Note: the PDK is modified. The flow below ran on ASAP7 with modified .lib files, in which the cells' delays, pin capacitances and power were randomly rescaled. The results are therefore not those of the original ASAP7. The other PDK files (.lef, .gds, wire RC) are unchanged.

==> src/rtl/branch_resolve_queue_pkg.sv <==
// Shared constants for the branch-resolve path, common to fetch, execute and the
// resolve queue.
package bp_pkg;

    localparam int BP_DEPTH_DEF = 4;
    localparam int BP_CNT_W_DEF = 16;

    // Width of an occupancy count that must represent 0..depth inclusive.
    function automatic int bp_count_w(input int depth);
        return $clog2(depth) + 1;
    endfunction

endpackage

==> src/rtl/branch_resolve_queue_if.sv <==
// Fetch/execute/statistics bundle of the branch resolve queue. The master side
// drives fetch pushes and execute resolves, and the slave side is the queue.
interface branch_resolve_queue_if
    import bp_pkg::*;
#(
    parameter int DEPTH = BP_DEPTH_DEF,
    parameter int CNT_W = BP_CNT_W_DEF
);
    localparam int CW = bp_count_w(DEPTH);

    logic             push;
    logic             pred_in;
    logic             full;
    logic             empty;
    logic             resolve_valid;
    logic             resolve_taken;
    logic             result;
    logic             taken;
    logic             mispredict;
    logic [CW-1:0]    count;
    logic [CNT_W-1:0] resolved_cnt;
    logic [CNT_W-1:0] mispred_cnt;
    logic             overflow;
    logic             underflow;

    modport master (
        output push, pred_in, resolve_valid, resolve_taken,
        input  full, empty, result, taken, mispredict, count,
               resolved_cnt, mispred_cnt, overflow, underflow
    );

    modport slave (
        input  push, pred_in, resolve_valid, resolve_taken,
        output full, empty, result, taken, mispredict, count,
               resolved_cnt, mispred_cnt, overflow, underflow
    );

endinterface

==> src/rtl/branch_resolve_queue_pred_fifo.sv <==
// One-bit ring buffer of predicted directions. It supports push, pop and a
// flush that empties the buffer in the same cycle as the pop that caused it.
module pred_fifo
    import bp_pkg::*;
#(
    parameter  int DEPTH = BP_DEPTH_DEF,
    localparam int CW    = bp_count_w(DEPTH),
    localparam int PW    = $clog2(DEPTH)
) (
    input  logic          clk,
    input  logic          rst,
    input  logic          push,
    input  logic          pop,
    input  logic          flush,
    input  logic          din,
    output logic          head,
    output logic [CW-1:0] count,
    output logic          full,
    output logic          empty
);

    logic [DEPTH-1:0] mem;
    logic [PW-1:0]    rd_ptr;
    logic [PW-1:0]    wr_ptr;
    logic [PW-1:0]    rd_next;
    logic             wr_en;

    assign full    = (count == CW'(DEPTH));
    assign empty   = (count == '0);
    assign head    = mem[rd_ptr];
    assign rd_next = rd_ptr + PW'(pop);
    // A flushing cycle discards its own push because that fetch is on the wrong path.
    assign wr_en   = push && (!full || pop) && !flush;

    always_ff @(posedge clk) begin
        if (rst) begin
            rd_ptr <= '0;
            wr_ptr <= '0;
            count  <= '0;
        end else if (flush) begin
            rd_ptr <= rd_next;
            wr_ptr <= rd_next;
            count  <= '0;
        end else begin
            rd_ptr <= rd_next;
            if (wr_en) begin
                wr_ptr <= wr_ptr + PW'(1);
            end
            count <= count + CW'(wr_en) - CW'(pop);
        end
    end

    // NOTE: storage has no reset; an entry is only read after it is written, and the pointers reset.
    always_ff @(posedge clk) begin
        if (wr_en) begin
            mem[wr_ptr] <= din;
        end
    end

endmodule

==> src/rtl/branch_resolve_queue.sv <==
// In-order branch prediction tracker. It compares each stored prediction with
// the execute outcome, trains the predictor, flushes on a mispredict and counts
// events.
module branch_resolve_queue
    import bp_pkg::*;
#(
    parameter int DEPTH = BP_DEPTH_DEF,
    parameter int CNT_W = BP_CNT_W_DEF
) (
    input logic                   clk,
    input logic                   rst,
    branch_resolve_queue_if.slave bus
);

    localparam int CW = bp_count_w(DEPTH);

    logic          head;
    logic          pop;
    logic          mismatch;
    logic          full;
    logic          empty;
    logic [CW-1:0] count;

    assign pop      = bus.resolve_valid && !empty;
    assign mismatch = pop && (head != bus.resolve_taken);

    pred_fifo #(.DEPTH(DEPTH)) u_fifo (
        .clk   (clk),
        .rst   (rst),
        .push  (bus.push),
        .pop   (pop),
        .flush (mismatch),
        .din   (bus.pred_in),
        .head  (head),
        .count (count),
        .full  (full),
        .empty (empty)
    );

    assign bus.full  = full;
    assign bus.empty = empty;
    assign bus.count = count;

    always_ff @(posedge clk) begin
        if (rst) begin
            bus.result       <= 1'b0;
            bus.taken        <= 1'b0;
            bus.mispredict   <= 1'b0;
            bus.resolved_cnt <= '0;
            bus.mispred_cnt  <= '0;
            bus.overflow     <= 1'b0;
            bus.underflow    <= 1'b0;
        end else begin
            bus.result     <= pop;
            bus.mispredict <= mismatch;
            if (pop) begin
                bus.taken <= bus.resolve_taken;
            end
            // Statistics saturate at their maximum value instead of wrapping to zero.
            if (pop && (bus.resolved_cnt != '1)) begin
                bus.resolved_cnt <= bus.resolved_cnt + CNT_W'(1);
            end
            if (mismatch && (bus.mispred_cnt != '1)) begin
                bus.mispred_cnt <= bus.mispred_cnt + CNT_W'(1);
            end
            if (bus.push && full && !pop) begin
                bus.overflow <= 1'b1;
            end
            if (bus.resolve_valid && empty) begin
                bus.underflow <= 1'b1;
            end
        end
    end

endmodule

==> src/flat_wrapper.sv <==
// flat-port wrapper written by rule: the top's interface ports become plain ports
module branch_resolve_queue_flat import bp_pkg::*;
#(
    parameter int DEPTH = BP_DEPTH_DEF,
    parameter int CNT_W = BP_CNT_W_DEF
)
  (clk, rst, bus_push, bus_pred_in, bus_resolve_valid, bus_resolve_taken, bus_full, bus_empty, bus_result, bus_taken, bus_mispredict, bus_count, bus_resolved_cnt, bus_mispred_cnt, bus_overflow, bus_underflow);
  branch_resolve_queue_if #(.DEPTH(DEPTH), .CNT_W(CNT_W)) bus_i ();
  input logic clk;
  input logic rst;
  input wire logic [$bits(bus_i.push)-1:0] bus_push;
  input wire logic [$bits(bus_i.pred_in)-1:0] bus_pred_in;
  input wire logic [$bits(bus_i.resolve_valid)-1:0] bus_resolve_valid;
  input wire logic [$bits(bus_i.resolve_taken)-1:0] bus_resolve_taken;
  output wire logic [$bits(bus_i.full)-1:0] bus_full;
  output wire logic [$bits(bus_i.empty)-1:0] bus_empty;
  output wire logic [$bits(bus_i.result)-1:0] bus_result;
  output wire logic [$bits(bus_i.taken)-1:0] bus_taken;
  output wire logic [$bits(bus_i.mispredict)-1:0] bus_mispredict;
  output wire logic [$bits(bus_i.count)-1:0] bus_count;
  output wire logic [$bits(bus_i.resolved_cnt)-1:0] bus_resolved_cnt;
  output wire logic [$bits(bus_i.mispred_cnt)-1:0] bus_mispred_cnt;
  output wire logic [$bits(bus_i.overflow)-1:0] bus_overflow;
  output wire logic [$bits(bus_i.underflow)-1:0] bus_underflow;
  assign bus_i.push = bus_push;
  assign bus_i.pred_in = bus_pred_in;
  assign bus_i.resolve_valid = bus_resolve_valid;
  assign bus_i.resolve_taken = bus_resolve_taken;
  assign bus_full = bus_i.full;
  assign bus_empty = bus_i.empty;
  assign bus_result = bus_i.result;
  assign bus_taken = bus_i.taken;
  assign bus_mispredict = bus_i.mispredict;
  assign bus_count = bus_i.count;
  assign bus_resolved_cnt = bus_i.resolved_cnt;
  assign bus_mispred_cnt = bus_i.mispred_cnt;
  assign bus_overflow = bus_i.overflow;
  assign bus_underflow = bus_i.underflow;
  branch_resolve_queue #(.DEPTH(DEPTH), .CNT_W(CNT_W)) u_core (.clk(clk), .rst(rst), .bus(bus_i));
endmodule
==> config.mk <==
export PLATFORM = asap7
export DESIGN_NAME = branch_resolve_queue_flat
export DESIGN_NICKNAME = d
export VERILOG_FILES = /design/src/rtl/branch_resolve_queue_pkg.sv /design/src/rtl/branch_resolve_queue_if.sv /design/src/rtl/branch_resolve_queue_pred_fifo.sv /design/src/rtl/branch_resolve_queue.sv /design/src/flat_wrapper.sv
export SDC_FILE = /design/constraint.sdc
export NUM_CORES = 1
export LEC_CHECK = 0
export BUFFER_PORTS_ARGS = -buffer_cell BUFx2_ASAP7_75t_R
export CAP_MARGIN = 20
export CORE_ASPECT_RATIO = 0.6
export CORE_UTILIZATION = 56
export CORNER = TC
export CTS_CLUSTER_DIAMETER = 20
export DETAILED_ROUTE_END_ITERATION = 8
export PLACE_DENSITY = 0.79
export SLEW_MARGIN = 20
export SYNTH_ARGS = -nofsm -noshare
export SYNTH_HDL_FRONTEND = slang
export SYNTH_SLANG_ARGS = --single-unit
export TC_NLDM_LIB_FILES = /design/modified/asap7sc7p5t_AO_RVT_TT_nldm_211120.lib /design/modified/asap7sc7p5t_INVBUF_RVT_TT_nldm_220122.lib /design/modified/asap7sc7p5t_OA_RVT_TT_nldm_211120.lib /design/modified/asap7sc7p5t_SIMPLE_RVT_TT_nldm_211120.lib /design/modified/asap7sc7p5t_SEQ_RVT_TT_nldm_220123.lib
==> constraint.sdc <==
# times in ps, capacitances in fF
create_clock -name clk -period 829 [get_ports clk]
set_input_delay 124.35 -clock clk [delete_from_list [all_inputs] [get_ports clk]]
set_output_delay 124.35 -clock clk [all_outputs]
set_load 1 [all_outputs]
==> asap7_excerpts/config.mk <==
# From asap7/config.mk (excerpt)
# The design's config.mk overrides what is set with ?=.
export DONT_USE_CELLS          = *x1p*_ASAP7* *xp*_ASAP7*
export DONT_USE_CELLS          += SDF* ICG*
export IO_PLACER_H             ?= M4
export IO_PLACER_V             ?= M5
export MIN_ROUTING_LAYER       ?= M2
export MIN_CLK_ROUTING_LAYER   ?= M4
export MAX_ROUTING_LAYER       ?= M7
==> asap7_excerpts/tech.lef <==
# From asap7/lef/asap7_tech_1x_201209.lef (excerpt)
LAYER M1
  TYPE ROUTING ;
  DIRECTION VERTICAL ;
  PITCH 0.036 ;
  WIDTH 0.018 ;
END M1
LAYER M2
  TYPE ROUTING ;
  DIRECTION HORIZONTAL ;
  WIDTH 0.018 ;
  PITCH 0.045 0.036 ;
END M2
LAYER M3
  TYPE ROUTING ;
  DIRECTION VERTICAL ;
  PITCH 0.036 ;
  WIDTH 0.018 ;
END M3
LAYER M4
  TYPE ROUTING ;
  DIRECTION HORIZONTAL ;
  PITCH 0.048 ;
  WIDTH 0.024 ;
END M4
LAYER M5
  TYPE ROUTING ;
  DIRECTION VERTICAL ;
  PITCH 0.048 ;
  WIDTH 0.024 ;
END M5
LAYER M6
  TYPE ROUTING ;
  DIRECTION HORIZONTAL ;
  PITCH 0.064 ;
  WIDTH 0.032 ;
END M6
LAYER M7
  TYPE ROUTING ;
  DIRECTION VERTICAL ;
  PITCH 0.064 ;
  WIDTH 0.032 ;
  TYPE ROUTING ;
  DIRECTION VERTICAL ;
END M7
# From asap7/lef/asap7sc7p5t_28_R_1x_220121a.lef (excerpt)
SITE asap7sc7p5t
  CLASS CORE ;
  SIZE 0.054 BY 0.270 ;
END asap7sc7p5t
==> asap7_excerpts/setRC.tcl <==
# From asap7/setRC.tcl (excerpt)
# kohm/um and fF/um, for estimates until the routed wires are extracted.
set_layer_rc -layer M2 -resistance 4.62311E-02 -capacitance 1.84542E-01
set_layer_rc -layer M3 -resistance 3.63251E-02 -capacitance 1.53955E-01
set_layer_rc -layer M4 -resistance 2.03083E-02 -capacitance 1.89434E-01
set_layer_rc -layer M5 -resistance 1.93005E-02 -capacitance 1.71593E-01
set_layer_rc -layer M6 -resistance 1.18619E-02 -capacitance 1.76146E-01
set_layer_rc -layer M7 -resistance 1.25311E-02 -capacitance 1.47030E-01
set_wire_rc -signal -resistance 3.23151E-02 -capacitance 1.73323E-01
set_wire_rc -clock -resistance 5.13971E-02 -capacitance 1.44549E-01
==> asap7_excerpts/modified/cells.lib <==
/* modified .lib: these are not the original PDK's values */
/* Excerpt of the modified library that the flow read. It holds, for a selection of cell families,
   the type with the most total area after synthesis. It also covers part of the worst setup path
   after synthesis. Some of that path's arcs have their delay table, with only the index points near
   the path's slews and loads. Where several tables fit an arc's edges, the slowest sets its delay;
   tables that set no delay on this path are left out. Further tables are examples, with their first
   few index points only. Units and nominal conditions, the same in each file, are given once.
   Everything else is left out. */
/* /design/modified/asap7sc7p5t_AO_RVT_TT_nldm_211120.lib (modified) */
library (asap7sc7p5t_AO_RVT_TT_nldm_211120) {
  delay_model : table_lookup;
  capacitive_load_unit (1,ff);
  leakage_power_unit : "1pW";
  time_unit : "1ps";
  voltage_unit : "1V";
  nom_voltage : 0.7;
  lu_table_template (delay_template_7x7_x1) {
    variable_1 : input_net_transition;
    variable_2 : total_output_net_capacitance;
  }
  cell (AO21x1_ASAP7_75t_R) {
    area : 0.08748;
    leakage_power () {
      value : 157.733;
    }
    pin (Y) {
      direction : output;
      function : "(A1 * A2) + (B)";
      max_capacitance : 46.08;
      timing () {
        related_pin : "A1";
        timing_sense : positive_unate;
        timing_type : combinational;
        cell_rise (delay_template_7x7_x1) {
          index_1 ("5, 10, 20");
          index_2 ("0.72, 1.44");
          values ( \
            "19.0162, 22.7486", \
            "20.2798, 24.0104", \
            "22.6008, 26.3353" \
          );
        }
      }
    }
    pin (A1) {
      direction : input;
      capacitance : 0.505983;
    }
    pin (A2) {
      direction : input;
      capacitance : 0.518718;
    }
    pin (B) {
      direction : input;
      capacitance : 0.519371;
    }
  }
}
/* /design/modified/asap7sc7p5t_INVBUF_RVT_TT_nldm_220122.lib (modified) */
library (asap7sc7p5t_INVBUF_RVT_TT_nldm_211120) {
  lu_table_template (delay_template_7x7_x1) {
    variable_1 : input_net_transition;
    variable_2 : total_output_net_capacitance;
  }
  power_lut_template (power_template_7x7_x1) {
    variable_1 : input_transition_time;
    variable_2 : total_output_net_capacitance;
  }
  cell (BUFx2_ASAP7_75t_R) {
    area : 0.0729;
    leakage_power () {
      value : 331.515;
    }
    pin (Y) {
      direction : output;
      function : "A";
      max_capacitance : 92.16;
      timing () {
        related_pin : "A";
        timing_sense : positive_unate;
        timing_type : combinational;
        cell_fall (delay_template_7x7_x1) {
          index_1 ("40, 80");
          index_2 ("5.76, 11.52, 23.04");
          values ( \
            "42.5763, 53.2657, 73.9197", \
            "52.9109, 63.7157, 84.5487" \
          );
        }
      }
    }
    pin (A) {
      direction : input;
      capacitance : 0.577021;
    }
  }
  cell (INVx1_ASAP7_75t_R) {
    area : 0.04374;
    leakage_power () {
      value : 121.246;
    }
    pin (Y) {
      direction : output;
      function : "!A";
      max_capacitance : 46.08;
      timing () {
        related_pin : "A";
        timing_sense : negative_unate;
        timing_type : combinational;
        cell_rise (delay_template_7x7_x1) {
          index_1 ("20, 40");
          index_2 ("0.72, 1.44, 2.88");
          values ( \
            "11.7091, 15.4213, 21.3762", \
            "15.8468, 20.9056, 28.5185" \
          );
        }
      }
      internal_power () {
        related_pin : "A";
        rise_power (power_template_7x7_x1) {
          index_1 ("5, 10, 20");
          index_2 ("0.72, 1.44");
          values ( \
            "0.166559, 0.170917", \
            "0.159245, 0.163356", \
            "0.15668, 0.159279" \
          );
        }
      }
    }
    pin (A) {
      direction : input;
      capacitance : 0.768711;
    }
  }
}
/* /design/modified/asap7sc7p5t_OA_RVT_TT_nldm_211120.lib (modified) */
library (asap7sc7p5t_OA_RVT_TT_nldm_211120) {
  lu_table_template (delay_template_7x7_x1) {
    variable_1 : input_net_transition;
    variable_2 : total_output_net_capacitance;
  }
  cell (OA211x2_ASAP7_75t_R) {
    area : 0.11664;
    leakage_power () {
      value : 261.436;
    }
    pin (Y) {
      direction : output;
      function : "(A1 * B * C) + (A2 * B * C)";
      max_capacitance : 92.16;
    }
    pin (A1) {
      direction : input;
      capacitance : 0.600353;
    }
    pin (A2) {
      direction : input;
      capacitance : 0.635797;
    }
    pin (B) {
      direction : input;
      capacitance : 0.484389;
    }
    pin (C) {
      direction : input;
      capacitance : 0.497478;
    }
  }
  cell (OA21x2_ASAP7_75t_R) {
    area : 0.10206;
    pin (Y) {
      direction : output;
      function : "(A1 * B) + (A2 * B)";
      max_capacitance : 92.16;
      timing () {
        related_pin : "A2";
        timing_sense : positive_unate;
        timing_type : combinational;
        cell_fall (delay_template_7x7_x1) {
          index_1 ("20, 40, 80");
          index_2 ("1.44, 2.88");
          values ( \
            "48.3304, 54.2525", \
            "58.6222, 64.5785", \
            "73.4088, 79.7317" \
          );
        }
      }
    }
    pin (A1) {
      direction : input;
      capacitance : 0.682261;
    }
    pin (A2) {
      direction : input;
      capacitance : 0.719416;
    }
    pin (B) {
      direction : input;
      capacitance : 0.704364;
    }
  }
}
/* /design/modified/asap7sc7p5t_SIMPLE_RVT_TT_nldm_211120.lib (modified) */
library (asap7sc7p5t_SIMPLE_RVT_TT_nldm_211120) {
  lu_table_template (delay_template_7x7_x1) {
    variable_1 : input_net_transition;
    variable_2 : total_output_net_capacitance;
  }
  power_lut_template (power_template_7x7_x1) {
    variable_1 : input_transition_time;
    variable_2 : total_output_net_capacitance;
  }
  cell (AND3x1_ASAP7_75t_R) {
    area : 0.08748;
    leakage_power () {
      value : 195.474;
    }
    pin (Y) {
      direction : output;
      function : "(A * B * C)";
      max_capacitance : 46.08;
    }
    pin (A) {
      direction : input;
      capacitance : 0.737194;
    }
    pin (B) {
      direction : input;
      capacitance : 0.691269;
    }
    pin (C) {
      direction : input;
      capacitance : 0.690362;
    }
  }
  cell (AND3x2_ASAP7_75t_R) {
    area : 0.10206;
    pin (Y) {
      direction : output;
      function : "(A * B * C)";
      max_capacitance : 92.16;
      timing () {
        related_pin : "C";
        timing_sense : positive_unate;
        timing_type : combinational;
        cell_fall (delay_template_7x7_x1) {
          index_1 ("40, 80");
          index_2 ("5.76, 11.52");
          values ( \
            "66.6128, 83.5176", \
            "82.7401, 99.936" \
          );
        }
      }
    }
    pin (A) {
      direction : input;
      capacitance : 0.738073;
    }
    pin (B) {
      direction : input;
      capacitance : 0.688506;
    }
    pin (C) {
      direction : input;
      capacitance : 0.730143;
    }
  }
  cell (FAx1_ASAP7_75t_R) {
    area : 0.20412;
    leakage_power () {
      value : 269.48;
    }
    pin (CON) {
      direction : output;
      function : "(!A * !B) + (!A * !CI) + (!B * !CI)";
      max_capacitance : 46.08;
      timing () {
        related_pin : "B";
        timing_sense : negative_unate;
        timing_type : combinational;
        when : "(!A * CI)";
        cell_rise (delay_template_7x7_x1) {
          index_1 ("20, 40");
          index_2 ("0.72, 1.44");
          values ( \
            "45.8116, 56.5259", \
            "57.1424, 68.0478" \
          );
        }
      }
    }
    pin (SN) {
      direction : output;
      function : "(A * B * !CI) + (A * !B * CI) + (!A * B * CI) + (!A * !B * !CI)";
      max_capacitance : 46.08;
    }
    pin (A) {
      direction : input;
      capacitance : 2.17408;
    }
    pin (B) {
      direction : input;
      capacitance : 2.37608;
    }
    pin (CI) {
      direction : input;
      capacitance : 1.77841;
    }
  }
  cell (NAND2x1_ASAP7_75t_R) {
    area : 0.08748;
    leakage_power () {
      value : 181.559;
    }
    pin (Y) {
      direction : output;
      function : "(!A) + (!B)";
      max_capacitance : 46.08;
      timing () {
        related_pin : "A";
        timing_sense : negative_unate;
        timing_type : combinational;
        cell_rise (delay_template_7x7_x1) {
          index_1 ("5, 10");
          index_2 ("0.72, 1.44, 2.88");
          values ( \
            "10.896, 14.0084, 20.0789", \
            "12.6971, 15.9117, 21.962" \
          );
        }
      }
    }
    pin (A) {
      direction : input;
      capacitance : 1.0892;
    }
    pin (B) {
      direction : input;
      capacitance : 1.08936;
    }
  }
  cell (NOR2x1_ASAP7_75t_R) {
    area : 0.08748;
    leakage_power () {
      value : 90.2691;
    }
    pin (Y) {
      direction : output;
      function : "(!A * !B)";
      max_capacitance : 46.08;
      timing () {
        related_pin : "A";
        timing_sense : negative_unate;
        timing_type : combinational;
        cell_rise (delay_template_7x7_x1) {
          index_1 ("5, 10");
          index_2 ("0.72, 1.44, 2.88");
          values ( \
            "11.965, 15.582, 22.7076", \
            "13.9035, 17.549, 24.7116" \
          );
        }
      }
    }
    pin (A) {
      direction : input;
      capacitance : 1.01137;
    }
    pin (B) {
      direction : input;
      capacitance : 1.02735;
    }
  }
  cell (OR3x1_ASAP7_75t_R) {
    area : 0.08748;
    leakage_power () {
      value : 212.391;
    }
    pin (Y) {
      direction : output;
      function : "(A) + (B) + (C)";
      max_capacitance : 46.08;
      timing () {
        related_pin : "B";
        timing_sense : positive_unate;
        timing_type : combinational;
        cell_fall (delay_template_7x7_x1) {
          index_1 ("20, 40");
          index_2 ("1.44, 2.88, 5.76, 11.52");
          values ( \
            "64.6145, 75.7118, 94.9625, 130.742", \
            "73.0744, 84.2628, 103.576, 139.337" \
          );
        }
      }
      internal_power () {
        related_pin : "C";
        rise_power (power_template_7x7_x1) {
          index_1 ("5, 10");
          index_2 ("0.72, 1.44");
          values ( \
            "0.0850066, 0.0885632", \
            "0.0818724, 0.0853629" \
          );
        }
      }
    }
    pin (A) {
      direction : input;
      capacitance : 0.615169;
    }
    pin (B) {
      direction : input;
      capacitance : 0.575184;
    }
    pin (C) {
      direction : input;
      capacitance : 0.575482;
    }
  }
  cell (XNOR2x2_ASAP7_75t_R) {
    area : 0.16038;
    leakage_power () {
      value : 560.593;
    }
    pin (Y) {
      direction : output;
      function : "(A * B) + (!A * !B)";
      max_capacitance : 92.16;
      timing () {
        related_pin : "B";
        timing_sense : positive_unate;
        timing_type : combinational;
        when : "A";
        cell_rise (delay_template_7x7_x1) {
          index_1 ("40, 80, 160");
          index_2 ("1.44, 2.88");
          values ( \
            "46.8867, 52.286", \
            "58.4243, 63.9307", \
            "74.2539, 80.0906" \
          );
        }
      }
    }
    pin (A) {
      direction : input;
      capacitance : 0.894843;
    }
    pin (B) {
      direction : input;
      capacitance : 0.86512;
    }
  }
}
/* /design/modified/asap7sc7p5t_SEQ_RVT_TT_nldm_220123.lib (modified) */
library (asap7sc7p5t_SEQ_RVT_TT_nldm_220123) {
  lu_table_template (delay_template_7x7) {
    variable_1 : input_net_transition;
    variable_2 : total_output_net_capacitance;
  }
  power_lut_template (passive_power_template_7x1) {
    variable_1 : input_transition_time;
  }
  cell (DFFHQNx1_ASAP7_75t_R) {
    area : 0.2916;
    leakage_power () {
      value : 510.016;
    }
    pin (QN) {
      direction : output;
      function : "IQN";
      max_capacitance : 46.08;
      timing () {
        related_pin : "CLK";
        timing_sense : non_unate;
        timing_type : rising_edge;
        cell_fall (delay_template_7x7) {
          index_1 ("5, 10, 20");
          index_2 ("2.88, 5.76, 11.52");
          values ( \
            "103.154, 124.9, 161.005", \
            "106.195, 127.942, 164.039", \
            "111.92, 133.672, 169.781" \
          );
        }
      }
    }
    pin (CLK) {
      direction : input;
      capacitance : 0.455747;
      internal_power () {
        when : "(!D * !QN)";
        fall_power (passive_power_template_7x1) {
          index_1 ("5, 10, 20");
          values ( \
            "0.918139, 0.912648, 0.90321" \
          );
        }
      }
    }
    pin (D) {
      direction : input;
      capacitance : 0.536469;
    }
    ff (IQN,IQNN) {
      clocked_on : "CLK";
      next_state : "!D";
    }
  }
}
# results with the modified .lib
== After elaboration in Yosys (flattened, before gate mapping) ==
Cells that the tools add are included.
Storage, ports and cells
  word-level logic and storage cells: 49
  input port bits: 6
  register bits after elaboration: 48
Cells by class
  eq/ne operators: 4
  reduce and logical (&&, ||, !) cells: 18
  mux-type cells: 7
  order comparisons: 3
  add/subtract/negate cells: 6
Operators with widths (number)
  16-bit by 1-bit adder with 16-bit output (second input constant): 2
  16-bit inequality test (second input constant): 2
  1-bit logical AND: 10
  2-bit by 3-bit < comparator with 1-bit output (second input constant): 2
  4-bit bitwise mux: 1
  1-bit zero test: 4
  2-bit 2-to-1 mux: 2
  3-bit by 1-bit adder with 3-bit output: 1
  3-bit equality test (second input constant): 1
  3-bit zero test: 1
  3-bit by 1-bit subtractor with 3-bit output: 1
  2-bit by 1-bit adder with 2-bit output: 1
  2-bit by 1-bit adder with 2-bit output (second input constant): 1
  1-bit binary-select mux with 2-bit select: 1
  1-bit demux with 2-bit select: 1
  2-bit by 1-bit greater-or-equal comparator with 1-bit output (second input constant): 1
  1-bit 2-to-1 mux: 2
  2-bit nonzero test: 1
  2-bit OR reduction: 1
  1-bit logical OR: 1
  1-bit inequality test: 1

== Longest topological paths before layout ==
  depth after elaboration: 8
  depth in mapped cells: 11
  depth with buffers taken out: 10

== Modules after synthesis ==
A second synthesis with hierarchy kept.
Unflattened totals
  cells, all modules: 285
  area, all modules: 35.604 um^2
Modules (own cells, without submodules)
  branch_resolve_queue: cells each 211, area an instance 26.157 um^2, instances 1
  pred_fifo: cells each 74, area an instance 9.448 um^2, instances 1

== Worst setup path before layout ==
Ideal clock, no wire load.
  path kind: flip-flop to flip-flop
  start point: register u_core.u_fifo.rd_ptr[1]
  end point: register u_core.u_fifo.count[2]
  path slack: 108.0 ps
  data required time: 793.3 ps
  data arrival time: 685.3 ps
  cell stages (with the launch flop): 11
  library setup time: 35.7 ps
  cells stage by stage: DFFHQNx1 > OA211x2 > OR3x1 > AND3x2 > BUFx2 > OA21x2 > FAx1 > XNOR2x2 > XNOR2x2 > OR3x1 > INVx1
On the way
  longest elaborated chain between the ends: 8
  elaborated cells on any way between the ends: 9
  those cells by class: add/sub: 2; eq/ne: 1; mux: 2; reduce/logical: 4
Ends and longest elaborated chain
  start, declared: RTL line branch_resolve_queue_pred_fifo.sv:23  | logic [PW-1:0] rd_ptr;
  start signal, assigned: RTL line branch_resolve_queue_pred_fifo.sv:41  | rd_ptr <= rd_next;
  start signal, assigned: RTL line branch_resolve_queue_pred_fifo.sv:45  | rd_ptr <= rd_next;
  1-bit binary-select mux with 2-bit select (*): RTL line branch_resolve_queue_pred_fifo.sv:30  | assign head = mem[rd_ptr];
  1-bit 2-to-1 mux (not written as such) (*): RTL line branch_resolve_queue_pred_fifo.sv:30
  1-bit inequality test (*): RTL line branch_resolve_queue.sv:25  | assign mismatch = pop && (head != bus.resolve_taken);
  1-bit logical AND (*): RTL line branch_resolve_queue.sv:25
  1-bit zero test: RTL line branch_resolve_queue_pred_fifo.sv:33  | assign wr_en = push && (!full || pop) && !flush;
  1-bit logical AND: RTL line branch_resolve_queue_pred_fifo.sv:33
  3-bit by 1-bit adder with 3-bit output: RTL line branch_resolve_queue_pred_fifo.sv:49  | count <= count + CW'(wr_en) - CW'(pop);
  3-bit by 1-bit subtractor with 3-bit output: RTL line branch_resolve_queue_pred_fifo.sv:49
  end signal, assigned: RTL line branch_resolve_queue_pred_fifo.sv:49
  end, declared: RTL line branch_resolve_queue_pred_fifo.sv:17  | output logic [CW-1:0] count,
Every way passes the cells marked *; elsewhere a longest branch is shown, timed or not. The select of a mux whose other input is x is not followed.
A chain may end at the register's enable or synchronous reset.

== Worst setup path after layout ==
Same ends and word-level chain as after synthesis.

== The excerpt's cells in the synthesized netlist ==
Instances and area
  DFFHQNx1: number 48, area 13.997 um^2
  INVx1: number 59, area 2.581 um^2
  OR3x1: number 22, area 1.925 um^2
  AND3x1: number 18, area 1.575 um^2
  AO21x1: number 16, area 1.400 um^2
  OA211x2: number 12, area 1.400 um^2
  XNOR2x2: number 8, area 1.283 um^2
  NAND2x1: number 11, area 0.962 um^2
  OA21x2: number 9, area 0.919 um^2
  NOR2x1: number 7, area 0.612 um^2
  BUFx2: number 7, area 0.510 um^2
  FAx1: number 1, area 0.204 um^2
  AND3x2: number 1, area 0.102 um^2
  types not in the excerpt (20): number 65, area 7.611 um^2
  all cells: number 284, area 35.079 um^2

== Cell delays on the worst setup path before layout ==
Ideal clock, no wire load.
Start of the path
  path kind: flip-flop to flip-flop
  launch clock arrival: 0.0 ps
Arcs
  DFFHQNx1: timing arc CLK->QN, edge in and out rise->fall, slew at the input 0.0 ps, output load 4.30 fF, arc delay 110.8 ps
  OA211x2: timing arc A2->Y, edge in and out fall->fall, slew at the input 76.8 ps, output load 1.92 fF, arc delay 92.0 ps
  OR3x1: timing arc B->Y, edge in and out fall->fall, slew at the input 29.9 ps, output load 3.33 fF, arc delay 83.0 ps
  AND3x2: timing arc C->Y, edge in and out fall->fall, slew at the input 54.4 ps, output load 5.97 fF, arc delay 73.1 ps
  BUFx2: timing arc A->Y, edge in and out fall->fall, slew at the input 43.5 ps, output load 6.85 fF, arc delay 45.5 ps
  OA21x2: timing arc A2->Y, edge in and out fall->fall, slew at the input 30.7 ps, output load 2.38 fF, arc delay 57.7 ps
  FAx1: timing arc B->CON, edge in and out fall->rise, slew at the input 25.4 ps, output load 0.87 fF, arc delay 51.0 ps
  XNOR2x2: timing arc B->Y, edge in and out rise->rise, slew at the input 72.6 ps, output load 0.87 fF, arc delay 54.1 ps
  XNOR2x2: timing arc B->Y, edge in and out rise->fall, slew at the input 16.8 ps, output load 0.58 fF, arc delay 50.0 ps
  OR3x1: timing arc C->Y, edge in and out fall->fall, slew at the input 14.6 ps, output load 0.77 fF, arc delay 56.6 ps
  INVx1: timing arc A->Y, edge in and out fall->rise, slew at the input 24.0 ps, output load 0.54 fF, arc delay 11.5 ps
End of the path
  data arrival time: 685.3 ps
  data required time: 793.3 ps
  path slack: 108.0 ps

# results with the modified .lib
==> flow_summary_export.csv <==
group,metric,value,unit
status,status,"finished clean",
power_and_ir_drop,combPwrFrac,33.4,%
detailed_routing,ant_nets,0,
synth,syn_avg_cell_area,0.124,um^2
cells_and_area,drive_gt1_share,32.6,%
detailed_routing,m3_length,270,um
placement,dp_slack,155,ps
power_and_ir_drop,ir_worst_vdd,3800,uV
cts,cts_buffers,5,
detailed_routing,wl_m4,74,um
sta,min_period,671,ps
detailed_routing,wl_m2,283,um
cts,clock_path_buffers,2,
die,core_area,60.3,um^2
cells_and_area,finish.net_count,340,
run,maxCapViolCount,0,
sta,slew_headroom,55.0,%
worst_setup_path,path_max_fanout,5,
sta,period_share,81.0,%
synth,yosysSeqAreaShare,39.9,%
worst_setup_path,r2r_setup_slack,158,ps
die,pin_count,48,
power_and_ir_drop,switching_share,27.2,%
synth,ys_ff_latch,48,
worst_setup_path,crit_path_start_kind,"flip-flop",
cts,clk_latency,65,ps
synth,netlist_area,35.1,um^2
detailed_routing,drc,0,
cts,cts_root_buf,"BUFx2",
min_path,hold_start,"bus_pred_in",
detailed_routing,via_per_inst,6.97,
synth,yosysUniqueCellTypes,33,
power_and_ir_drop,internal-power,0.201,mW
cells_and_area,finalNonFillerCells,378,
die,rows,22,
detailed_routing,drtIter0Drc,107,
power_and_ir_drop,p_clk_share,14.3,%
synth,synth_warnings,1,
power_and_ir_drop,power_switching,0.0751,mW
power_and_ir_drop,p_seq_share,52.3,%
detailed_routing,drt_first_pass_iters,4,
sta,skew,7.57,ps
worst_setup_path,timing.rr.end,"u_core.u_fifo.count[2]",
cells_and_area,diodes,0,
worst_setup_path,reg2reg_depth,9,
min_path,min_path_type,"in -> reg",
die,die_area,99.3,um^2
placement,portBuffers,47,
power_and_ir_drop,leakage,76.7,nW
sta,max_slew.worst_pin.slew,144,ps
die,die_x,12.2,um
sta,final_hold_viol_count,0,
synth,synth_nets,291,
cts,hold_buffers,0,
cells_and_area,syn_to_final_growth,14.3,%
die,die_y,8.13,um
cts,cts_max_level,2,
min_path,hold_end,"u_core.u_fifo.mem[3]",
sta,setup_tns,0,ps
cts,cts_tree,"built",
detailed_routing,drt-total-wl,649,um
grt,grt_pass1_wl,1.05,mm
cts,cts-resized-gates,0,
placement,place.gp.congestion,0.530,
detailed_routing,wl_per_cell,1.72,um
worst_setup_path,arrival,725,ps
sta,fmax,1.49,GHz
cts,cts_setup_buffers,0,
sta,timing.final.ws_setup,158,ps
cts,clock_sinks,48,
detailed_routing,vias,2636,
power_and_ir_drop,powerDensity,6890,nW/um^2
min_path,hold_path_depth,2,
grt,grt_pass1_vias,2290,
grt,grt.overflow.total,0,
synth,synth_cells,284,
die,start_util,58.2,%
worst_setup_path,worstReg2RegStart,"u_core.u_fifo.rd_ptr[1]",
sta,slew_violations,0,
sta,setup_viol,0,
placement,dp.cells,370,
sta,rsz0062_at_grt,"no",
worst_setup_path,worstPathRequired,883,ps
cts,path_clk_slew,50,ps
worst_setup_path,cp-end-kind,"flip-flop",
worst_setup_path,path_class,"reg -> reg",
grt,grt_max_degree,33,
grt,grt_use_total,8.04,%
placement,place_hpwl,491,um
-- registers in the layout, indices dropped and copies added, names as in the netlist --
| register | cells |
|---|---|
| u_core.bus.mispred_cnt | 16 |
| u_core.bus.resolved_cnt | 16 |
| u_core.u_fifo.mem | 4 |
| u_core.u_fifo.count | 3 |
| u_core.u_fifo.rd_ptr | 2 |
| u_core.u_fifo.wr_ptr | 2 |
| u_core.bus.mispredict | 1 |
| u_core.bus.overflow | 1 |
| u_core.bus.result | 1 |
| u_core.bus.taken | 1 |
| u_core.bus.underflow | 1 |
-- synth_stat cells, drive strengths merged --
library cell  number  area, um^2
XNOR2              8        1.28
NAND2             11       0.962
OA21               9       0.919
INV               59        2.58
OR5                7       0.816
AO31               1       0.233
XOR2               1       0.160
BUF                8       0.656
OR2                5       0.525
AO21              16        1.40
AO221              1       0.146
AOI211             1       0.175
AND5               4       0.467
DFFHQN            48        14.0
OAI21              7       0.816
FA                 1       0.204
OR3               24        2.13
NOR3               2       0.321
AO22               1       0.131
AND2              10       0.875
OA211             12        1.40
NAND3              4       0.642
OR4                9       0.919
AND4               4       0.423
AOI21              4       0.467
AND3              19        1.68
NOR2               8       0.758
-- worst max-delay path, cell delays in order, from the launching register on --
cell and delay, ps:
DFFHQNx1 138, OA211x2 95, OR3x1 85, AND3x2 61, OA21x2 54, FAx1 53
XNOR2x2 55, XNOR2x2 50, OR3x1 57, INVx1 12
-- per-layer routing --
layer | track usage [%] | part of all wire (%) | up-vias
M1 | - | - | 1057
M4 | 3.26 | 11 | 34
M7 | 0 | 0 | -
M6 | 0 | 0 | 0
M2 | 20.7 | 44 | 1367
M5 | 2.42 | 3.1 | 0
M3 | 13.3 | 42 | 178
-- worst max-delay path by stage --
stage / from / end / slack, ps / cells past startpoint
2_1_floorplan: u_core.u_fifo.rd_ptr[1] / u_core.u_fifo.count[2] / 108 / 10
3_3_place_gp: u_core.u_fifo.rd_ptr[1] / u_core.u_fifo.count[2] / 164 / 9
3_5_place_dp: u_core.u_fifo.rd_ptr[1] / u_core.u_fifo.count[2] / 155 / 9
4_1_cts: u_core.u_fifo.rd_ptr[1] / u_core.u_fifo.count[2] / 154 / 9
5_1_grt: u_core.u_fifo.rd_ptr[1] / u_core.u_fifo.count[2] / 136 / 9
6_report: u_core.u_fifo.rd_ptr[1] / u_core.u_fifo.count[2] / 158 / 9
-- logic make-up (layout without fill, tap and decap cells) --
logic type,after synthesis,after routing,share of synthesized area (%)
and+or+nand+nor,107,107,30.0
AOI/OAI and AO/OA,52,52,16.2
DFF,48,48,39.9
buffers and inverters,67,117,9.23
adders and majority gates,1,1,0.582
xor gates and xnor gates,9,9,4.11
-- power by group through the flow --
stage                     Clock, mW  Sequential (mW)  Combinational [mW]
after floorplan                   0            0.149              0.0746
after global placement            0            0.150              0.0914
after detailed placement          0            0.150              0.0919
after CTS                    0.0401            0.144              0.0922
after global routing         0.0420            0.145              0.0959
final                        0.0396            0.144              0.0923
-- cell type report --
cell class,count,area (um^2)
flip-flops and latches,48,14.0
clock buffers,6,0.539
multi-input cells,169,17.8
inverters,59,2.58
repair buffers,50,3.69
clock inverters,2,0.146
well taps,44,1.28
fillers,347,20.2
-- cell usage in the layout (no fill, tap or decap), types with 7 or more instances in the layout --
master | Yosys | final
NAND2x1 | 11 | 11
OR5x1 | 7 | 7
INVx1 | 59 | 59
AND2x2 | 10 | 10
OAI21x1 | 7 | 7
DFFHQNx1 | 48 | 48
OA211x2 | 12 | 12
OR4x1 | 9 | 9
XNOR2x2 | 8 | 8
AND3x1 | 18 | 18
NOR2x1 | 7 | 7
OA21x2 | 9 | 9
OR3x1 | 22 | 22
BUFx2 | 7 | 52
AO21x1 | 16 | 16
-- through the flow --
step	instance area [um^2]	util [%]	total power [mW]	hold slack [ps]
after floorplan	35.1	-	0.223	91.0
after global placement	39.4	65.3	0.241	97.1
after detailed placement	39.4	65.3	0.242	97.3
after CTS	40.1	66.5	0.277	67.0
after global routing	40.1	66.5	0.283	64.7
final	40.1	66.5	0.276	67.8
Power figures use the tool's default switching activity.
